File: src/rtl/stopwatch_display_driver.sv
// stopwatch_display_driver: periodically snapshots the stopwatch time and converts it to BCD
// with a serial double-dabble engine. It then scans the result onto a 5-digit common-anode
// 7-segment display as "SS.mmm".
module stopwatch_display_driver #(
  parameter int unsigned UPDATE_PERIOD = 50,
  parameter int unsigned SCAN_DIV      = 2,
  parameter int unsigned BLINK_HALF    = 250
) (
  input  logic       clk,
  input  logic       reset,
  input  logic [5:0] seconds,
  input  logic [9:0] milliseconds,
  input  logic       status_led,
  output logic [6:0] seg_n,
  output logic       dp_n,
  output logic [4:0] an_n,
  output logic       busy
);

  localparam int unsigned UPD_W  = (UPDATE_PERIOD > 1) ? $clog2(UPDATE_PERIOD) : 1;
  localparam int unsigned SCAN_W = (SCAN_DIV > 1) ? $clog2(SCAN_DIV) : 1;
  localparam int unsigned BLK_W  = (BLINK_HALF > 1) ? $clog2(BLINK_HALF) : 1;

  // Nibble code never produced by BCD conversion; renders as a dash.
  localparam logic [3:0] DASH = 4'hA;

  typedef enum logic [1:0] {
    ST_IDLE    = 2'd0,
    ST_CONVERT = 2'd1,
    ST_COMMIT  = 2'd2
  } state_e;

  state_e            state_q, state_d;
  logic [UPD_W-1:0]  upd_cnt_q, upd_cnt_d;
  logic [SCAN_W-1:0] scan_cnt_q, scan_cnt_d;
  logic [2:0]        idx_q, idx_d;
  logic [BLK_W-1:0]  blink_cnt_q, blink_cnt_d;
  logic              blink_phase_q, blink_phase_d;
  logic [3:0]        shift_q, shift_d;
  // Chain layout: {bcd[11:0], binary[9:0]}; the captured binary value is the snapshot.
  logic [21:0]       sec_chain_q, sec_chain_d;
  logic [21:0]       ms_chain_q, ms_chain_d;
  logic              err_q, err_d;
  // Display nibbles: [4]=sec tens, [3]=sec units, [2]=ms hundreds, [1]=ms tens, [0]=ms units.
  logic [4:0][3:0]   disp_q, disp_d;
  logic [6:0]        seg_q, seg_d;
  logic              dp_q, dp_d;
  logic [4:0]        an_q, an_d;
  logic              busy_q, busy_d;

  // One double-dabble step: add 3 to every BCD nibble >= 5, then shift the chain left.
  function automatic logic [21:0] dd_step(input logic [21:0] v);
    logic [21:0] t;
    t = v;
    for (int i = 0; i < 3; i++) begin
      if (t[10 + 4*i +: 4] >= 4'd5) begin
        t[10 + 4*i +: 4] = t[10 + 4*i +: 4] + 4'd3;
      end else begin
        t[10 + 4*i +: 4] = t[10 + 4*i +: 4];
      end
    end
    return {t[20:0], 1'b0};
  endfunction

  // Active-low segment pattern {g,f,e,d,c,b,a} for a display nibble.
  function automatic logic [6:0] seg_encode(input logic [3:0] d);
    logic [6:0] s;
    case (d)
      4'd0:    s = 7'b1000000;
      4'd1:    s = 7'b1111001;
      4'd2:    s = 7'b0100100;
      4'd3:    s = 7'b0110000;
      4'd4:    s = 7'b0011001;
      4'd5:    s = 7'b0010010;
      4'd6:    s = 7'b0000010;
      4'd7:    s = 7'b1111000;
      4'd8:    s = 7'b0000000;
      4'd9:    s = 7'b0010000;
      DASH:    s = 7'b0111111;
      default: s = 7'b1111111;
    endcase
    return s;
  endfunction

  // FSM next state plus the snapshot / conversion / commit datapath.
  always_comb begin
    state_d     = state_q;
    shift_d     = shift_q;
    sec_chain_d = sec_chain_q;
    ms_chain_d  = ms_chain_q;
    err_d       = err_q;
    disp_d      = disp_q;
    case (state_q)
      ST_IDLE: begin
        if (upd_cnt_q == {UPD_W{1'b0}}) begin
          state_d     = ST_CONVERT;
          shift_d     = 4'd0;
          sec_chain_d = {12'd0, 4'd0, seconds};
          ms_chain_d  = {12'd0, milliseconds};
          err_d       = (seconds > 6'd59) || (milliseconds > 10'd999);
        end else begin
          state_d = ST_IDLE;
        end
      end
      ST_CONVERT: begin
        sec_chain_d = dd_step(sec_chain_q);
        ms_chain_d  = dd_step(ms_chain_q);
        if (shift_q == 4'd9) begin
          state_d = ST_COMMIT;
          shift_d = 4'd0;
        end else begin
          shift_d = shift_q + 4'd1;
        end
      end
      ST_COMMIT: begin
        state_d = ST_IDLE;
        if (err_q) begin
          disp_d = {5{DASH}};
        end else begin
          disp_d = {sec_chain_q[17:14], sec_chain_q[13:10],
                    ms_chain_q[21:18], ms_chain_q[17:14], ms_chain_q[13:10]};
        end
      end
      default: begin
        state_d = ST_IDLE;
      end
    endcase
  end

  // Update/scan/blink counters and the next values of the registered display outputs.
  always_comb begin
    upd_cnt_d     = upd_cnt_q;
    scan_cnt_d    = scan_cnt_q;
    idx_d         = idx_q;
    blink_cnt_d   = blink_cnt_q;
    blink_phase_d = blink_phase_q;

    if (upd_cnt_q == UPD_W'(UPDATE_PERIOD - 1)) begin
      upd_cnt_d = {UPD_W{1'b0}};
    end else begin
      upd_cnt_d = upd_cnt_q + UPD_W'(1);
    end

    if (scan_cnt_q == SCAN_W'(SCAN_DIV - 1)) begin
      scan_cnt_d = {SCAN_W{1'b0}};
      if (idx_q == 3'd4) begin
        idx_d = 3'd0;
      end else begin
        idx_d = idx_q + 3'd1;
      end
    end else begin
      scan_cnt_d = scan_cnt_q + SCAN_W'(1);
    end

    // Holding the blink counter cleared while running makes it restart lit on the falling edge.
    if (status_led) begin
      blink_cnt_d   = {BLK_W{1'b0}};
      blink_phase_d = 1'b0;
    end else if (blink_cnt_q == BLK_W'(BLINK_HALF - 1)) begin
      blink_cnt_d   = {BLK_W{1'b0}};
      blink_phase_d = !blink_phase_q;
    end else begin
      blink_cnt_d = blink_cnt_q + BLK_W'(1);
    end

    // Outputs follow the next digit index and next display contents so that
    // a commit is visible in the very next cycle.
    an_d   = ~(5'b00001 << idx_d);
    seg_d  = seg_encode(disp_d[idx_d]);
    dp_d   = !((idx_d == 3'd3) && (status_led || !blink_phase_d));
    busy_d = (state_d != ST_IDLE);
  end

  // FSM state register with synchronous active-low reset.
  always_ff @(posedge clk) begin
    if (!reset) begin
      state_q <= ST_IDLE;
    end else begin
      state_q <= state_d;
    end
  end

  // Datapath, counter and output registers; reset aborts any conversion in flight.
  always_ff @(posedge clk) begin
    if (!reset) begin
      upd_cnt_q     <= {UPD_W{1'b0}};
      scan_cnt_q    <= {SCAN_W{1'b0}};
      idx_q         <= 3'd0;
      blink_cnt_q   <= {BLK_W{1'b0}};
      blink_phase_q <= 1'b0;
      shift_q       <= 4'd0;
      sec_chain_q   <= 22'd0;
      ms_chain_q    <= 22'd0;
      err_q         <= 1'b0;
      disp_q        <= 20'd0;
      seg_q         <= 7'h7F;
      dp_q          <= 1'b1;
      an_q          <= 5'h1F;
      busy_q        <= 1'b0;
    end else begin
      upd_cnt_q     <= upd_cnt_d;
      scan_cnt_q    <= scan_cnt_d;
      idx_q         <= idx_d;
      blink_cnt_q   <= blink_cnt_d;
      blink_phase_q <= blink_phase_d;
      shift_q       <= shift_d;
      sec_chain_q   <= sec_chain_d;
      ms_chain_q    <= ms_chain_d;
      err_q         <= err_d;
      disp_q        <= disp_d;
      seg_q         <= seg_d;
      dp_q          <= dp_d;
      an_q          <= an_d;
      busy_q        <= busy_d;
    end
  end

  assign seg_n = seg_q;
  assign dp_n  = dp_q;
  assign an_n  = an_q;
  assign busy  = busy_q;

endmodule
File: config.mk
export PLATFORM = ihp-sg13g2
export DESIGN_NAME = stopwatch_display_driver
export DESIGN_NICKNAME = d
export VERILOG_FILES = /design/src/rtl/stopwatch_display_driver.sv
export SDC_FILE = /design/constraint.sdc
export NUM_CORES = 1
export LEC_CHECK = 0
export BUFFER_PORTS_ARGS = -buffer_cell sg13g2_buf_2
export CORE_ASPECT_RATIO = 0.7
export CORE_MARGIN = 22
export CORE_UTILIZATION = 55
export CTS_CLUSTER_DIAMETER = 30
export DETAILED_ROUTE_END_ITERATION = 7
export HOLD_SLACK_MARGIN = 0.1
export PLACE_DENSITY = 0.79
export SLEW_MARGIN = 20
export SYNTH_ARGS = -nofsm -noshare
export SYNTH_HDL_FRONTEND = slang
export SYNTH_SLANG_ARGS = --single-unit
File: constraint.sdc
create_clock -name clk -period 1.5 [get_ports clk]
set_input_delay 0.3 -clock clk [delete_from_list [all_inputs] [get_ports clk]]
set_output_delay 0.3 -clock clk [all_outputs]
set_load 0.05 [all_outputs]
==> results.py, run 1 <==
metrics = {
    "floorplanning": {
        "num_io_pins": 33,
        "row_count": 29,
        "fp.coreArea_um2": 17400,
        "start_util_pct": 55.9,
        "die_y_um": 155,
        "taps": 0,
        "die_w_um": 203,
        "design.die.area_um2": 31500,
    },
    "clock_network": {
        "cts_hold_buf": 0,
        "path_clk_slew_ns": 0.03,
        "cts_tree": "built",
        "clock_latency_ns": 0.30,
        "clkSinkCount": 100,
        "root_buffer": "buf_8",
        "htree_levels": 4,
        "numCtsBuffers": 17,
        "cts_buffer_depth": 2,
    },
    "global_routing": {
        "grt_usage_pct": 8.01,
        "grt_max_degree": 17,
        "antenna_found_initial": 0,
        "grt_first_pass_wirelength_um": 29900,
        "grt_pass1_vias": 4735,
        "grt_overflow_total": 0,
    },
    "logic_synthesis": {
        "synth.most_common_cell": "dfrbpq_1",
        "synth_ff_type": "dfrbpq_1",
        "ys_seq_area_share_pct": 50.3,
        "synth_comb_area_leader": "simple AND/OR/NAND/NOR gates",
        "synth-seq-cells": 100,
        "synth_area_leaders": "dfrbpq_1 50%, nor2_1 5.6%, a21oi_1 5.2%",
        "synthMuxAreaShare_pct": 5.10,
        "synth_xor_area_share_pct": 2.83,
        "synth_common_cells": "100 x dfrbpq_1, 75 x nor2_1, 65 x nand2_1",
        "synth_compound_area_share_pct": 12.1,
        "yosysWarnings": 1,
        "synthesis.area_um2": 9740,
        "synth.distinct_cells": 35,
        "yosys.area_share.simple_pct": 23.5,
        "syn_avg_cell_area_um2": 16.1,
        "synth_top_area_share_pct": 50.3,
        "yosysTopAreaCell": "dfrbpq_1",
        "syn_inst": 606,
    },
    "sta": {
        "hold_viol": 0,
        "layout_min_cycle_time_ns": 1.57,
        "rsz0062_at_grt": "yes",
        "drv_fanout": 1,
        "fin_hold_ws_ns": 0.214,
        "tightestPinTransition_ns": 0.246,
        "clock_skew_ns": 0.00353,
        "min_period_over_period_pct": 105,
        "max_freq_ghz": 0.636,
        "slew_violations": 0,
        "finalSetupViolations": 7,
        "finalWorstSetupSlack_ns": -0.0714,
        "relSlewSlack_pct": 90.2,
    },
    "routing": {
        "drt-pass1-iter-count": 5,
        "ant_nets": 0,
        "viasPerCell": 5.82,
        "drc": 0,
        "vias": 4729,
        "wl_per_cell_um": 22.5,
        "drt_iter0_markers": 377,
        "wl_um": 18300,
    },
    "final_layout": {
        "nFillCells": 806,
        "layout.nets": 821,
        "diodes": 0,
        "drive_above_1_share_pct": 11.5,
        "area_growth_pct": 22.6,
        "stdcell_count": 812,
    },
    "worst_hold_path": {
        "hold_path_startpoint": "status_led",
        "holdCritPathClass": "in -> reg",
        "holdPathEnd": "blink_phase_q$_SDFF_PN0_",
        "holdPathStages": 3,
    },
    "pwr": {
        "leakagePower_nw": 420,
        "power_density_nw_per_um2": 562,
        "peakVddDrop_uv": 18400,
    },
    "setup_path": {
        "worst_r2r_endpoint": "seg_n[3]$_SDFF_PN1_",
        "r2r_start": "state_q[1]$_SDFF_PN0_",
        "rrSetupSlack_ns": -0.07,
        "setup.worst_path.start_class": "flip-flop",
        "crit_type": "reg -> reg",
        "cp_max_fo": 8,
        "rr_worst_depth": 9,
        "end_kind": "flip-flop",
        "required_ns": 1.67,
        "arrival_ns": 1.74,
    },
    "flow_run": {
        "cap_violations": 0,
    },
    "place": {
        "place_ws_ns": -0.0860,
        "globalplace.congestion": 0.488,
        "dp_cells": 772,
        "place.port_buffers": 32,
        "hpwl_um": 13900,
    },
    "outcome": {
        "violations": "max-fanout violations, negative setup slack",
        "status": "finished, violations left",
    },
}
-- state kept, by name, summed over array words and instances (netlist names) --
name	cells
sec_chain_q	18
dp_n	1
err_q	1
ms_chain_q	22
disp_q	20
busy	1
upd_cnt_q	6
state_q	2
shift_q	4
idx_q	3
scan_cnt_q	1
an_n	5
seg_n	7
blink_phase_q	1
blink_cnt_q	8
-- how the worst max path moves through the flow --
| stage | from | slack (ns) | endpoint |
|---|---|---|---|
| 6_report | state_q[1]$_SDFF_PN0_ | -0.07 | seg_n[3]$_SDFF_PN1_ |
| 5_1_grt | state_q[1]$_SDFF_PN0_ | -0.17 | seg_n[3]$_SDFF_PN1_ |
| 4_1_cts | state_q[1]$_SDFF_PN0_ | -0.03 | seg_n[6]$_SDFF_PN1_ |
| 3_5_place_dp | state_q[1]$_SDFF_PN0_ | -0.09 | seg_n[0]$_SDFF_PN1_ |
| 3_3_place_gp | state_q[1]$_SDFF_PN0_ | -0.03 | seg_n[0]$_SDFF_PN1_ |
| 2_1_floorplan | state_q[1]$_SDFF_PN0_ | -0.05 | seg_n[3]$_SDFF_PN1_ |
-- cell usage in the layout (no fill, tap or decap), drive strengths merged --
cell / n
and4: 1
mux4: 3
nand2b: 14
mux2: 21
or2: 15
tiehi: 100
nand4: 8
nand2: 65
buf: 144
a21o: 4
nor3: 13
or3: 2
and3: 3
nor2: 75
and2: 24
nor2b: 22
a221oi: 3
nand3: 24
inv: 30
xnor2: 9
nand3b: 3
a22oi: 25
xor2: 10
or4: 2
a21oi: 56
o21ai: 34
dfrbpq: 100
nor4: 2
-- per-layer routing --
layer	global-route usage, %	routed length (um)
Metal2	20.4	9660
Metal4	0.144	772
Metal3	12.5	7830
Metal5	0	51
-- report_power, final --
part,switching [mW],internal (mW)
logic,0.337,0.189
clock network,0.825,1.62
registers,0.0418,3.70
-- metrics by stage --
step | area [um2] | TNS, ns | util (%) | total power [mW]
CTS | 11900 | -0.0934 | 68.3 | 6.72
finish | 11900 | -0.332 | 68.5 | 6.71
detailed placement | 10900 | -0.279 | 62.9 | 4.28
global placement | 10900 | -0.0785 | 62.9 | 4.25
floorplan | 10500 | -0.0487 | - | 4.11
global route | 11900 | -0.850 | 68.5 | 6.91
-- cell families (layout without fill, tap and decap cells) --
group	after synthesis	after routing
other cells	1	100
xor+xnor	19	19
mux	24	24
compound gates	122	122
flops	100	100
simple gates	273	273
buf+inv	67	174
-- worst max-delay path: stages, from the launching register on --
cell and delay, ns:
dfrbpq_1 0.18, nor2b_2 0.13, buf_2 0.11, mux2_1 0.20
a221oi_1 0.17, nor4_1 0.07, or4_1 0.20, buf_4 0.11
a221oi_1 0.16, nand3_1 0.11
-- timing repair --
action                                  4_1_cts  5_1_grt
setup buffers                                10        2
resized for setup                            12        9
cloned                                        0        0
pin swaps                                    10        8
endpoints found under the setup margin        6       13
-- final cells by class --
cell class | instances | area, um2 | area share (%)
tie cells | 100 | 726 | 6.08
multi-input cells | 438 | 4290 | 35.9
repair buffers | 127 | 1110 | 9.29
inverters | 18 | 102 | 0.851
clock inverters | 12 | 65.3 | 0.547
flip-flops and latches | 100 | 4900 | 41.0
clock buffers | 17 | 749 | 6.28
No activity file was read; power rests on OpenSTA's default activity.
==> run 2, diff against run 1 <==
- PLACE_DENSITY: 0.79 -> 0.83
==> results.py, run 2 (synthesis results as in run 1) <==
metrics = {
    "routing": {
        "wl_per_cell_um": 22.7,
        "vias": 4783,
        "ant_nets": 0,
        "dr_wl_metal3_um": 7550,
        "wl_metal4_um": 898,
        "viasPerCell": 5.92,
        "drt-pass1-iter-count": 5,
        "wl_um": 18300,
        "wl_metal2_um": 9820,
        "drt_iter0_markers": 359,
        "drc": 0,
    },
    "setup_path": {
        "rr_worst_depth": 12,
        "rrSetupSlack_ns": -0.11,
        "crit_path_max_incr_delay_ns": 0.28,
        "cpMaxStageDelayCell": "or4_1",
        "crit_type": "reg -> reg",
        "arrival_ns": 1.79,
        "required_ns": 1.68,
        "crit_top_cell": "buf_8",
        "r2r_start": "state_q[1]$_SDFF_PN0_",
        "crit_chain": "nor2b_2 > buf_8 > buf_16 > mux2_1 > nand3_1 > a21oi_2 > or4_1 > buf_8 > buf_1 > nor2_2 > o21ai_1 > nand2_1",
        "worst_r2r_endpoint": "seg_n[2]$_SDFF_PN1_",
        "setup.worst_path.start_class": "flip-flop",
        "end_kind": "flip-flop",
        "cp_max_fo": 8,
    },
    "global_routing": {
        "antenna_found_initial": 0,
        "grt_pass1_vias": 4638,
        "grt_max_degree": 17,
        "grt_overflow_total": 0,
        "grt_usage_pct": 7.85,
        "grt_first_pass_wirelength_um": 29100,
    },
    "outcome": {
        "status": "finished, violations left",
        "violations": "max-fanout violations, negative setup slack",
    },
    "clock_network": {
        "cts_buffer_depth": 2,
        "root_buffer": "buf_8",
        "htree_levels": 4,
        "clock_latency_ns": 0.30,
        "path_clk_slew_ns": 0.03,
        "clkSinkCount": 100,
        "cts_tree": "built",
        "numCtsBuffers": 17,
        "cts_hold_buf": 0,
    },
    "worst_hold_path": {
        "holdPathEnd": "blink_phase_q$_SDFF_PN0_",
        "holdPathStages": 3,
        "holdCritPathClass": "in -> reg",
        "hold_path_startpoint": "status_led",
    },
    "flow_run": {
        "cap_violations": 0,
    },
    "sta": {
        "tightestPinTransition_ns": 0.245,
        "finalSetupViolations": 7,
        "slew_violations": 0,
        "min_period_over_period_pct": 107,
        "layout_min_cycle_time_ns": 1.61,
        "finalWorstSetupSlack_ns": -0.107,
        "relSlewSlack_pct": 90.2,
        "clock_skew_ns": 0.00650,
        "max_freq_ghz": 0.622,
        "setup-tns-final_ns": -0.600,
        "rsz0062_at_grt": "yes",
        "drv_fanout": 1,
        "hold_viol": 0,
    },
    "final_layout": {
        "layout.nets": 817,
        "drive_above_1_share_pct": 10.6,
        "diodes": 0,
        "area_growth_pct": 23.0,
        "largestRegisters": "ms_chain_q x22, disp_q x20, sec_chain_q x18",
        "final_common_cell": "tiehi",
        "nFillCells": 813,
        "seqCellArea_um2": 4900,
        "multi_input_area_um2": 4290,
        "mostFrequentLayoutCells": "100 x tiehi, 97 x dfrbpq_1, 73 x nor2_1, 73 x buf_1, 64 x nand2_1",
        "largest_reg_flops": 22,
        "largest_register": "ms_chain_q",
    },
    "floorplanning": {
        "start_util_pct": 55.9,
        "design.die.area_um2": 31500,
        "row_count": 29,
        "taps": 0,
        "num_io_pins": 33,
        "die_y_um": 155,
        "fp.coreArea_um2": 17400,
        "die_w_um": 203,
    },
    "pwr": {
        "power_density_nw_per_um2": 559,
        "peakVddDrop_uv": 16500,
        "leakagePower_nw": 417,
    },
    "place": {
        "place.port_buffers": 32,
        "place_ws_ns": -0.0515,
        "globalplace.congestion": 0.486,
        "hpwl_um": 13700,
    },
}
==> run 2: cell count changes in the layout (fill, tap and decap cells not counted), sizes merged <==
cell	previous run	this run
buf	144	140
==> run 2: through the flow <==
| stage | util, % | instance area (um2) | power [mW] | hold WS [ns] | instances |
|---|---|---|---|---|---|
| after floorplan | - | 10500 | 4.11 | 0.279 | 705 |
| after global placement | 62.9 | 11000 | 4.25 | 0.291 | 767 |
| after detailed placement | 62.9 | 11000 | 4.28 | 0.295 | 767 |
| after CTS | 68.0 | 11800 | 6.71 | 0.191 | 800 |
| after global routing | 68.8 | 12000 | 6.90 | 0.197 | 808 |
| final | 68.8 | 12000 | 6.70 | 0.210 | 808 |
==> run 2: routing by layer <==
layer   up-vias  part of all wire [%]  GRT usage [%]
Metal5        -                  0.37              0
Metal4       20                   4.9         0.0718
Metal3      217                    41           11.8
Metal2     2135                    54           20.6
Metal1     2411                     -              -
==> run 2: repair_timing <==
| item | CTS | global route |
|---|---|---|
| setup buffers | 4 | 8 |
| endpoints found under the setup margin | 7 | 8 |
| pin swaps | 7 | 13 |
| gates resized for setup | 7 | 17 |
==> run 2: area by class of cell <==
class / count / area share, %
Timing Repair Buffer: 123 / 9.58
Multi-Input combinational cell: 438 / 35.8
Sequential cell: 100 / 40.9
Clock buffer: 17 / 6.25
Clock inverter: 12 / 0.545
Tie cell: 100 / 6.06
Inverter: 18 / 0.833
==> run 2: critical path: cells and delay by family (launching register included) <==
kind | cells | cell delay, ns
mux | 1 | 0.18
compound gates | 2 | 0.17
flops | 1 | 0.18
buf+inv | 4 | 0.38
simple gates | 5 | 0.58
==> run 2: power by group <==
part	total (mW)	switching (mW)	internal [mW]
Sequential	3.74	0.0420	3.70
Clock	2.43	0.812	1.62
Combinational	0.524	0.336	0.188
Total	6.70	1.19	5.51
==> run 2: worst max-delay path by stage <==
stage                                      from                  end  slack, ns  depth (start not counted)
after detailed placement  state_q[1]$_SDFF_PN0_  seg_n[6]$_SDFF_PN1_      -0.05                         11
after global routing      state_q[1]$_SDFF_PN0_  seg_n[6]$_SDFF_PN1_      -0.16                         10
after floorplan           state_q[1]$_SDFF_PN0_  seg_n[3]$_SDFF_PN1_      -0.05                         12
after global placement    state_q[1]$_SDFF_PN0_  seg_n[0]$_SDFF_PN1_      0.008                         12
after CTS                 state_q[1]$_SDFF_PN0_  seg_n[3]$_SDFF_PN1_      -0.03                         10
final                     state_q[1]$_SDFF_PN0_  seg_n[2]$_SDFF_PN1_      -0.11                         12
